## src/rtl/rs232_avalon_poll_master.sv

```systemverilog
// Avalon-MM polling master for the RS232 UART slave: RX bytes out on a valid/ready stream, TX bytes in.
// Optional macro RS232_POLL_MASTER_IRQ_EN adds an irq input that enables the read interrupt and forces an RX poll.
module rs232_avalon_poll_master #(
  parameter int unsigned READ_LATENCY  = 1,
  parameter int unsigned POLL_INTERVAL = 16,
  parameter int unsigned DATA_WIDTH    = 8
) (
  input  logic                  clk,
  input  logic                  reset_n,
  output logic                  m_address,
  output logic                  m_chipselect,
  output logic [3:0]            m_byteenable,
  output logic                  m_read,
  output logic                  m_write,
  output logic [31:0]           m_writedata,
  input  logic [31:0]           m_readdata,
  input  logic [DATA_WIDTH-1:0] tx_data,
  input  logic                  tx_valid,
  output logic                  tx_ready,
  output logic [DATA_WIDTH-1:0] rx_data,
  output logic                  rx_valid,
  input  logic                  rx_ready,
  output logic                  busy
`ifdef RS232_POLL_MASTER_IRQ_EN
  ,
  input  logic                  irq
`endif
);

  localparam int unsigned CW = (POLL_INTERVAL > 1) ? $clog2(POLL_INTERVAL + 1) : 1;
  localparam int unsigned LW = (READ_LATENCY > 1) ? $clog2(READ_LATENCY + 1) : 1;
`ifdef RS232_POLL_MASTER_IRQ_EN
  localparam logic [31:0] INIT_WORD = 32'h1;
`else
  localparam logic [31:0] INIT_WORD = 32'h0;
`endif

  typedef enum logic [2:0] {
    S_INIT, S_IDLE, S_RD_DATA, S_WAIT_DATA, S_RD_CTRL, S_WAIT_CTRL, S_WR_DATA
  } state_t;

  state_t                state_q;
  logic                  m_address_q, m_chipselect_q, m_read_q, m_write_q;
  logic [3:0]            m_byteenable_q;
  logic [31:0]           m_writedata_q;
  logic                  tx_ready_q, rx_valid_q, busy_q, prio_tx_q;
  logic [DATA_WIDTH-1:0] rx_data_q;
  logic [CW-1:0]         rx_cnt_q, tx_cnt_q;
  logic [LW-1:0]         lat_q;

  logic                  irq_w;
  logic [CW-1:0]         rx_cnt_eff;
  logic                  rx_elig, tx_elig, pick_rx;
  logic                  unused_rdata;

`ifdef RS232_POLL_MASTER_IRQ_EN
  assign irq_w = irq;
`else
  assign irq_w = 1'b0;
`endif

  assign unused_rdata = &{1'b0, m_readdata};

  always_comb begin
    rx_cnt_eff = irq_w ? '0 : rx_cnt_q;
    rx_elig    = !rx_valid_q && (rx_cnt_eff == '0);
    tx_elig    = tx_valid && (tx_cnt_q == '0);
    pick_rx    = rx_elig && (!tx_elig || !prio_tx_q);
  end

  always_ff @(posedge clk or negedge reset_n) begin
    if (!reset_n) begin
      state_q        <= S_INIT;
      m_address_q    <= 1'b0;
      m_chipselect_q <= 1'b0;
      m_byteenable_q <= '0;
      m_read_q       <= 1'b0;
      m_write_q      <= 1'b0;
      m_writedata_q  <= '0;
      tx_ready_q     <= 1'b0;
      rx_valid_q     <= 1'b0;
      rx_data_q      <= '0;
      busy_q         <= 1'b0;
      prio_tx_q      <= 1'b0;
      rx_cnt_q       <= '0;
      tx_cnt_q       <= '0;
      lat_q          <= '0;
    end else begin
      // Strobes default low so every access is a single-cycle pulse.
      m_address_q    <= 1'b0;
      m_chipselect_q <= 1'b0;
      m_byteenable_q <= '0;
      m_read_q       <= 1'b0;
      m_write_q      <= 1'b0;
      m_writedata_q  <= '0;
      tx_ready_q     <= 1'b0;
      if (rx_valid_q && rx_ready) rx_valid_q <= 1'b0;

      case (state_q)
        S_INIT: begin
          if (!m_write_q) begin
            m_chipselect_q <= 1'b1;
            m_write_q      <= 1'b1;
            m_address_q    <= 1'b1;
            m_byteenable_q <= 4'b0001;
            m_writedata_q  <= INIT_WORD;
            busy_q         <= 1'b1;
          end else begin
            busy_q  <= 1'b0;
            state_q <= S_IDLE;
          end
        end
        S_IDLE: begin
          rx_cnt_q <= (rx_cnt_eff != '0) ? rx_cnt_eff - 1'b1 : '0;
          if (tx_cnt_q != '0) tx_cnt_q <= tx_cnt_q - 1'b1;
          if (pick_rx || tx_elig) begin
            m_chipselect_q <= 1'b1;
            m_read_q       <= 1'b1;
            m_byteenable_q <= 4'b0001;
            m_address_q    <= !pick_rx;
            prio_tx_q      <= pick_rx;
            busy_q         <= 1'b1;
            state_q        <= pick_rx ? S_RD_DATA : S_RD_CTRL;
          end
        end
        S_RD_DATA: begin
          lat_q   <= LW'(READ_LATENCY - 1);
          state_q <= S_WAIT_DATA;
        end
        S_WAIT_DATA: begin
          if (lat_q != '0) begin
            lat_q <= lat_q - 1'b1;
          end else begin
            if (m_readdata[23:16] != 8'h0) begin
              rx_data_q  <= m_readdata[DATA_WIDTH-1:0];
              rx_valid_q <= 1'b1;
              rx_cnt_q   <= '0;
            end else begin
              rx_cnt_q <= CW'(POLL_INTERVAL - 1);
            end
            busy_q  <= 1'b0;
            state_q <= S_IDLE;
          end
        end
        S_RD_CTRL: begin
          lat_q   <= LW'(READ_LATENCY - 1);
          state_q <= S_WAIT_CTRL;
        end
        S_WAIT_CTRL: begin
          if (lat_q != '0) begin
            lat_q <= lat_q - 1'b1;
          end else if (m_readdata[23:16] == 8'h0) begin
            tx_cnt_q <= CW'(POLL_INTERVAL - 1);
            busy_q   <= 1'b0;
            state_q  <= S_IDLE;
          end else if (tx_valid) begin
            m_chipselect_q <= 1'b1;
            m_write_q      <= 1'b1;
            m_byteenable_q <= 4'b0001;
            m_writedata_q  <= 32'(tx_data);
            tx_ready_q     <= 1'b1;
            state_q        <= S_WR_DATA;
          end else begin
            busy_q  <= 1'b0;
            state_q <= S_IDLE;
          end
        end
        S_WR_DATA: begin
          busy_q  <= 1'b0;
          state_q <= S_IDLE;
        end
        default: state_q <= S_INIT;
      endcase
    end
  end

  assign m_address    = m_address_q;
  assign m_chipselect = m_chipselect_q;
  assign m_byteenable = m_byteenable_q;
  assign m_read       = m_read_q;
  assign m_write      = m_write_q;
  assign m_writedata  = m_writedata_q;
  assign tx_ready     = tx_ready_q;
  assign rx_data      = rx_data_q;
  assign rx_valid     = rx_valid_q;
  assign busy         = busy_q;

endmodule

```

## config.mk

```make
export PLATFORM = ihp-sg13g2
export DESIGN_NAME = rs232_avalon_poll_master
export DESIGN_NICKNAME = d
export VERILOG_FILES = /design/src/rtl/rs232_avalon_poll_master.sv
export SDC_FILE = /design/constraint.sdc
export NUM_CORES = 1
export LEC_CHECK = 0
export BUFFER_PORTS_ARGS = -buffer_cell sg13g2_buf_2
export CORE_UTILIZATION = 42
export DETAILED_ROUTE_END_ITERATION = 7
export GPL_ROUTABILITY_DRIVEN = 0
export PLACE_DENSITY = 0.84
export SLEW_MARGIN = 20
export SYNTH_ARGS = -nofsm -noshare
export SYNTH_HDL_FRONTEND = slang
export SYNTH_SLANG_ARGS = --single-unit
```

## constraint.sdc

```tcl
create_clock -name clk -period 1.3 [get_ports clk]
set_input_delay 0.26 -clock clk [delete_from_list [all_inputs] [get_ports clk]]
set_output_delay 0.26 -clock clk [all_outputs]
set_load 0.1 [all_outputs]
```

==> results of run 1 <==
worst reg2reg max path, stage by stage, from the launching register on:
cell,delay [ns]
dfrbpq_1,0.26
nor2b_2,0.18
and2_1,0.15
and2_1,0.13
buf_1,0.15
mux2_1,0.19
final cells by class:
class	instances	area (um^2)	area share
Multi-Input combinational cell	112	1210	0.302
Timing Repair Buffer	69	595	0.149
Inverter	8	43.5	0.0109
Tie cell	27	196	0.0490
Sequential cell	37	1810	0.453
Clock inverter	3	16.3	0.00408
Clock buffer	9	131	0.0327
power groups by stage:
stage	clock, uW	combinational [uW]	sequential [uW]
after global routing	567	2240	2240
after detailed placement	0	2110	2220
after floorplan	0	1050	2900
final	512	2110	2200
after CTS	523	2110	2210
after global placement	0	2070	2210
per-layer routing:
layer | part of all wire | routed length (um)
Metal2 | 0.55 | 3510
Metal3 | 0.44 | 2840
Metal4 | 0.013 | 86
Metal5 | 0 | 0
registers in the layout, summed over array words and instances (netlist names), 3 cells and up:
| signal | cells |
|---|---|
| m_writedata | 8 |
| rx_cnt_q | 5 |
| rx_data | 8 |
| state_q | 3 |
| tx_cnt_q | 5 |
per-stage QoR:
stage,instances,total power (uW),cell area (um^2),setup WS (ns),utilization
final,265,4830,4000,0.124,0.518
after global routing,265,5050,4000,0.0559,0.518
after CTS,265,4840,4000,0.125,0.518
after detailed placement,253,4330,3850,0.0755,0.499
after global placement,253,4280,3850,0.0809,0.499
after floorplan,219,3950,3550,0.180,-
layout by cell type (no fill, tap or decap), types with 9 or more instances in the layout:
cell type,instances
buf_4,9
tielo,27
dfrbpq_1,37
buf_2,52
buf_1,17
mux2_1,9
o21ai_1,16
and2_1,14
inv_1,11
worst max-delay path by stage:
stage                         endpoint                      start  slack [ns]
2_1_floorplan          m_byteenable[0]  m_byteenable[0]$_DFF_PN0_        0.18
3_3_place_gp   tx_cnt_q[0]$_DFFE_PN0P_             m_readdata[20]        0.08
3_5_place_dp   tx_cnt_q[0]$_DFFE_PN0P_             m_readdata[20]        0.08
4_1_cts         rx_data[4]$_DFFE_PN0P_     state_q[0]$_DFFE_PN0P_        0.13
5_1_grt         rx_data[4]$_DFFE_PN0P_     state_q[0]$_DFFE_PN0P_        0.06
6_report        rx_data[4]$_DFFE_PN0P_     state_q[0]$_DFFE_PN0P_        0.12
cells by family (layout without fill, tap and decap cells):
kind of cell,count (synthesis),count (layout),share of synthesized area
and+or+nand+nor,67,67,0.203
buffers and inverters,43,89,0.0994
DFF,37,37,0.539
AOI/OAI and AO/OA,36,36,0.107
muxes,9,9,0.0486
other,1,27,0.00216
==> run metrics, run 1 <==
status=finished clean; Nets=308; number of buffers added for setup after CTS=0; CTS tree=done; Critical Path RT=roughly 1.4 ns; Worst R2R Setup Slack=0.12 ns; clock share of power=0.106; CP max stage delay=approximately 0.26 ns; Ports=95; Max Slew Vio Count=0; Warnings, synthesis=1; slowest stage cell on the critical path=dfrbpq_1; max-fanout violation count=0; DRT Wirelength=6430 um; Sw Pwr=1940 uW; H-tree depth=3; clk_skew=0.0125 ns; largest net degree at the start of global routing=9; Flop pwr share=0.457; setup TNS=0 ns; crit path DAT=1.28 ns; worst r2r src=state_q[0]$_DFFE_PN0P_; RSZ-0062 raised after global routing=no; Min Clock Period, post-route=roughly 1.2 ns; Critical path buffers and inverters=1; Worst Hold Path EP=m_writedata[0]$_DFF_PN0_; Most used DFF post-synth=dfrbpq_1; reg2reg path depth=5; max_cap viols=0; Hold WC Path Type=input pin to flop; commonest cells in the netlist=dfrbpq_1 (37), buf_1 (29), o21ai_1 (16); Seq cells post-synth=37; gr usage total=0.0582; Switching Fraction=0.403; Pleak=0.251 uW; mapped cell area=3360 um^2; CP cell instances=nor2b_2 -> and2_1 -> and2_1 -> buf_1 -> mux2_1; Max VDD drop=approximately 10 mV; grt Metal2 use=0.151; Synth top area share=0.539; die width=roughly 120 um; cell with the most instances after synthesis=dfrbpq_1; Synth-to-Final Area Change=19.1%; Rows=23; Initial Util=0.435; Rel. slew slack=0.880; die area=15500 um^2; Post-Synthesis Cells=just under 200; die height=124 um; synth unique cells=30; vias in the first global route=approximately 1500; largest cells by area after synthesis=dfrbpq_1 (54%), buf_1 (6.3%), mux2_1 (4.9%); IO buf count=51; vias per cell=5.49; vias=1454; Final Cycle Share=0.904; DRT iter0 DRCs=61; GR peak layer=Metal2; setup violators final=0; WHS=~0.19 ns; GRT Metal3 Usage=0.0898; Seq/Total Area, Yosys=0.539; r2r endpoint=rx_data[4]$_DFFE_PN0P_; Max clock buf depth=2; Layout fillers=444; hold buffer count at CTS=0; share of layout cells above drive strength 1=0.260; syn_area_per_cell=17.4 um^2; drt pass-1 iters=4; Residual DRC=0; HP Start=tx_data[0]; Crit Path Class=flop to flop; hold path cells=2; clock-pin slew on the worst setup and hold paths=roughly 0.040 ns; f_max=between 800 and 900 MHz; Startpoint Class=flop; CP Depth=5; initial antenna violation count=0; GRT Metal4 Usage=0; internal power=2880 uW; Setup crit end kind=flop; Crit path max-delay family=simple AND/OR/NAND/NOR gates; final-report hold violation count=0; first-pass GRT wire length=9860 um; Comb pwr share=0.437; grt ovf=0; CP most frequent cell=and2_1; TritonCTS Buffers=9; diode count=0; slew at the pin closest to its max-slew limit=0.301 ns; Root Driver=buf_4; Synth area leader=dfrbpq_1; DR WL/cell=~24 um; post-route ant nets=0; Crit Path Max Fanout=7; Clock Latency Late Sink=roughly 0.23 ns; core area=7720 um^2; clock sink total=37; Post-CTS Resized=0; pwr/cell area=1210 nW/um^2; well tap count=0; placed wire-length estimate=5280 um
No activity file was read; power rests on OpenSTA's default activity.
==> inputs of run 2 (changes only) <==
--- a/config.mk
+++ b/config.mk
@@ -5,11 +5,13 @@
 export SDC_FILE = /design/constraint.sdc
 export NUM_CORES = 1
 export LEC_CHECK = 0
+export ABC_AREA = 1
 export BUFFER_PORTS_ARGS = -buffer_cell sg13g2_buf_2
 export CORE_UTILIZATION = 42
 export DETAILED_ROUTE_END_ITERATION = 7
 export GPL_ROUTABILITY_DRIVEN = 0
 export PLACE_DENSITY = 0.84
+export SKIP_CTS_REPAIR_TIMING = 1
 export SLEW_MARGIN = 20
 export SYNTH_ARGS = -nofsm -noshare
 export SYNTH_HDL_FRONTEND = slang
==> run metrics, run 2 <==
internal power=2960 uW (was 2880 uW); post-place instance area=3730 um^2 (was 3850 um^2); Metal4 WL=31 um (was 86 um); Critical path buffers and inverters=0 (was 1); Most used DFF post-synth=dfrbpq_1 (unchanged); Startpoint Class=flop (unchanged); Nets=316 (was 308); Setup crit end kind=flop (unchanged); gr usage total=0.0570 (was 0.0582); Final Cycle Share=0.889 (was 0.904); Switching Fraction=0.404 (was 0.403); cell with the most instances after synthesis=dfrbpq_1 (unchanged); Rows=22 (was 23); Critical Path RT=1.40 ns (about the same); drt pass-1 iters=4 (unchanged); Max clock buf depth=2 (unchanged); vias=1337 (was 1454); diode count=0 (unchanged); Sw Pwr=2000 uW (was 1940 uW); IO buf count=51 (unchanged); Max VDD drop=12.4 mV (was 10.4 mV); first-pass GRT wire length=9230 um (was 9860 um); Setup WS pre-CTS=0.108 ns (was 0.0755 ns); Crit path max-delay family=simple AND/OR/NAND/NOR gates (unchanged); status=finished clean (unchanged); CTS tree=done (unchanged); final-report hold violation count=0 (unchanged); clock share of power=0.104 (was 0.106); DRT iter0 DRCs=57 (was 61); Final Instance Area=3900 um^2 (was 4000 um^2); max-fanout violation count=0 (unchanged); clk_skew=0.00444 ns (was 0.0125 ns); grt ovf=0 (unchanged); crit path DAT=1.26 ns (was 1.28 ns); well tap count=0 (unchanged); f_max=865 MHz (was 851 MHz); largest net degree at the start of global routing=9 (unchanged); post-route core utilization=0.540 (was 0.518); largest cells by area after synthesis=dfrbpq_1 (57%), buf_1 (6.3%), o21ai_1 (5.9%) (was dfrbpq_1 (54%), buf_1 (6.3%), mux2_1 (4.9%)); syn_area_per_cell=16.0 um^2 (was 17.4 um^2); CP most frequent cell=nand2b_1 (was and2_1); mapped cell area=3200 um^2 (was 3360 um^2); Min Clock Period, post-route=1.16 ns (was 1.18 ns); Synth area leader=dfrbpq_1 (unchanged); slew at the pin closest to its max-slew limit=0.255 ns (was 0.301 ns); Residual DRC=0 (unchanged); slowest stage cell on the critical path=nand4_1 (was dfrbpq_1); Crit Path Max Fanout=4 (was 7); Comb pwr share=0.434 (was 0.437); vias in the first global route=1501 (was 1484); Post-Synthesis Cells=200 (was 193); setup violators final=0 (unchanged); wl on Metal2=3130 um (was 3510 um); Pleak=0.229 uW (was 0.251 uW); most common cell after layout, fill and taps aside=buf_2 (unchanged); Initial Util=0.443 (was 0.435); Ports=95 (unchanged); pwr/cell area=1270 nW/um^2 (was 1210 nW/um^2); Rel. slew slack=0.898 (was 0.880); DR WL/cell=21.8 um (was 24.3 um); RSZ-0062 raised after global routing=no (unchanged); total power=4960 uW (was 4830 uW); CP max stage delay=0.28 ns (was 0.26 ns); WL Metal3=2780 um (was 2840 um); Crit Path Class=flop to flop (unchanged); setup TNS=0 ns (unchanged); synth unique cells=22 (was 30); CP cell instances=nor3_1 -> nand4_1 -> nand2b_1 -> nand2b_1 -> nand2_1 (was nor2b_2 -> and2_1 -> and2_1 -> buf_1 -> mux2_1); Warnings, synthesis=1 (unchanged); clock sink total=37 (unchanged); max_cap viols=0 (unchanged); core area=7220 um^2 (was 7720 um^2); die area=15000 um^2 (was 15500 um^2); Root Driver=buf_4 (unchanged); clock-pin slew on the worst setup and hold paths=0.04 ns (about the same); commonest cells in the netlist=dfrbpq_1 (37), buf_1 (28), nand2_1 (24) (was dfrbpq_1 (37), buf_1 (29), o21ai_1 (16)); Seq cells post-synth=37 (unchanged); DRT Wirelength=5940 um (was 6430 um); post-route ant nets=0 (unchanged); initial antenna violation count=0 (unchanged); Synth-to-Final Area Change=21.8% (was 19.1%); placed wire-length estimate=4850 um (was 5280 um); Synth top area share=0.566 (was 0.539); Final WS setup=0.144 ns (was 0.124 ns); Seq/Total Area, Yosys=0.566 (was 0.539); die height=122 um (was 124 um); Clock Latency Late Sink=0.22 ns (was 0.23 ns); die width=122 um (was 124 um); Flop pwr share=0.462 (was 0.457); Max Slew Vio Count=0 (unchanged); vias per cell=4.90 (was 5.49); TritonCTS Buffers=9 (unchanged); Hold WC Path Type=input pin to flop (unchanged); H-tree depth=3 (unchanged); share of layout cells above drive strength 1=0.275 (was 0.260); most frequent cells in the layout=buf_2 (55), dfrbpq_1 (37), tielo (27), nand2_1 (24), inv_1 (22) (was buf_2 (52), dfrbpq_1 (37), tielo (27), buf_1 (17), o21ai_1 (16))
## run 2: power groups by stage
stage	combinational [uW]	sequential [uW]	clock [uW]
floorplan	993	3040	0
global placement	2100	2300	0
detailed placement	2130	2310	0
CTS	2140	2290	530
global route	2330	2330	565
finish	2150	2290	515
## run 2: cell families after synthesis
group | count (synthesis) | synth area share
buffers and inverters | 52 | 0.112
AND/OR/NAND/NOR | 73 | 0.191
XOR/XNOR | 1 | 0.00453
multiplexers | 8 | 0.0453
AO/OA/AOI/OAI | 28 | 0.0793
other | 1 | 0.00227
flip-flops | 37 | 0.566
## run 2: area by class of cell
class                           count  area, um^2
Inverter                           23         140
Timing Repair Buffer               64         579
Tie cell                           27         196
Clock buffer                        9         131
Sequential cell                    37        1810
Multi-Input combinational cell    110        1030
Fill cell                         403        3330
Clock inverter                      3        16.3
## run 2: per-layer routing
layer,vias up,track usage,share of wire
Metal1,761,-,-
Metal2,569,0.132,0.53
Metal3,7,0.0992,0.47
Metal4,0,0,0.0052
Metal5,-,0,0
## run 2: worst paths after layout
| path | endpoint | start | cells after the start | slack (ns) |
|---|---|---|---|---|
| min | rx_valid$_DFF_PN0_ | rx_ready | 2 | 0.18 |
| min reg2reg | tx_cnt_q[4]$_DFFE_PN0P_ | tx_cnt_q[4]$_DFFE_PN0P_ | 2 | 0.27 |
| min in group asynchronous | m_writedata[3]$_DFF_PN0_ | reset_n | 1 | 0.28 |
| max reg2reg | prio_tx_q$_DFFE_PN0P_ | rx_cnt_q[1]$_DFFE_PN0P_ | 5 | 0.14 |
| max | prio_tx_q$_DFFE_PN0P_ | rx_cnt_q[1]$_DFFE_PN0P_ | 5 | 0.14 |
| max in group asynchronous | rx_data[2]$_DFFE_PN0P_ | reset_n | 3 | 0.67 |
## run 2: metrics by stage
stage / instances / hold WS, ns
after floorplan: 226 / 0.246
after global placement: 259 / 0.256
after detailed placement: 259 / 0.258
after CTS: 271 / 0.168
after global routing: 273 / 0.170
final: 273 / 0.178
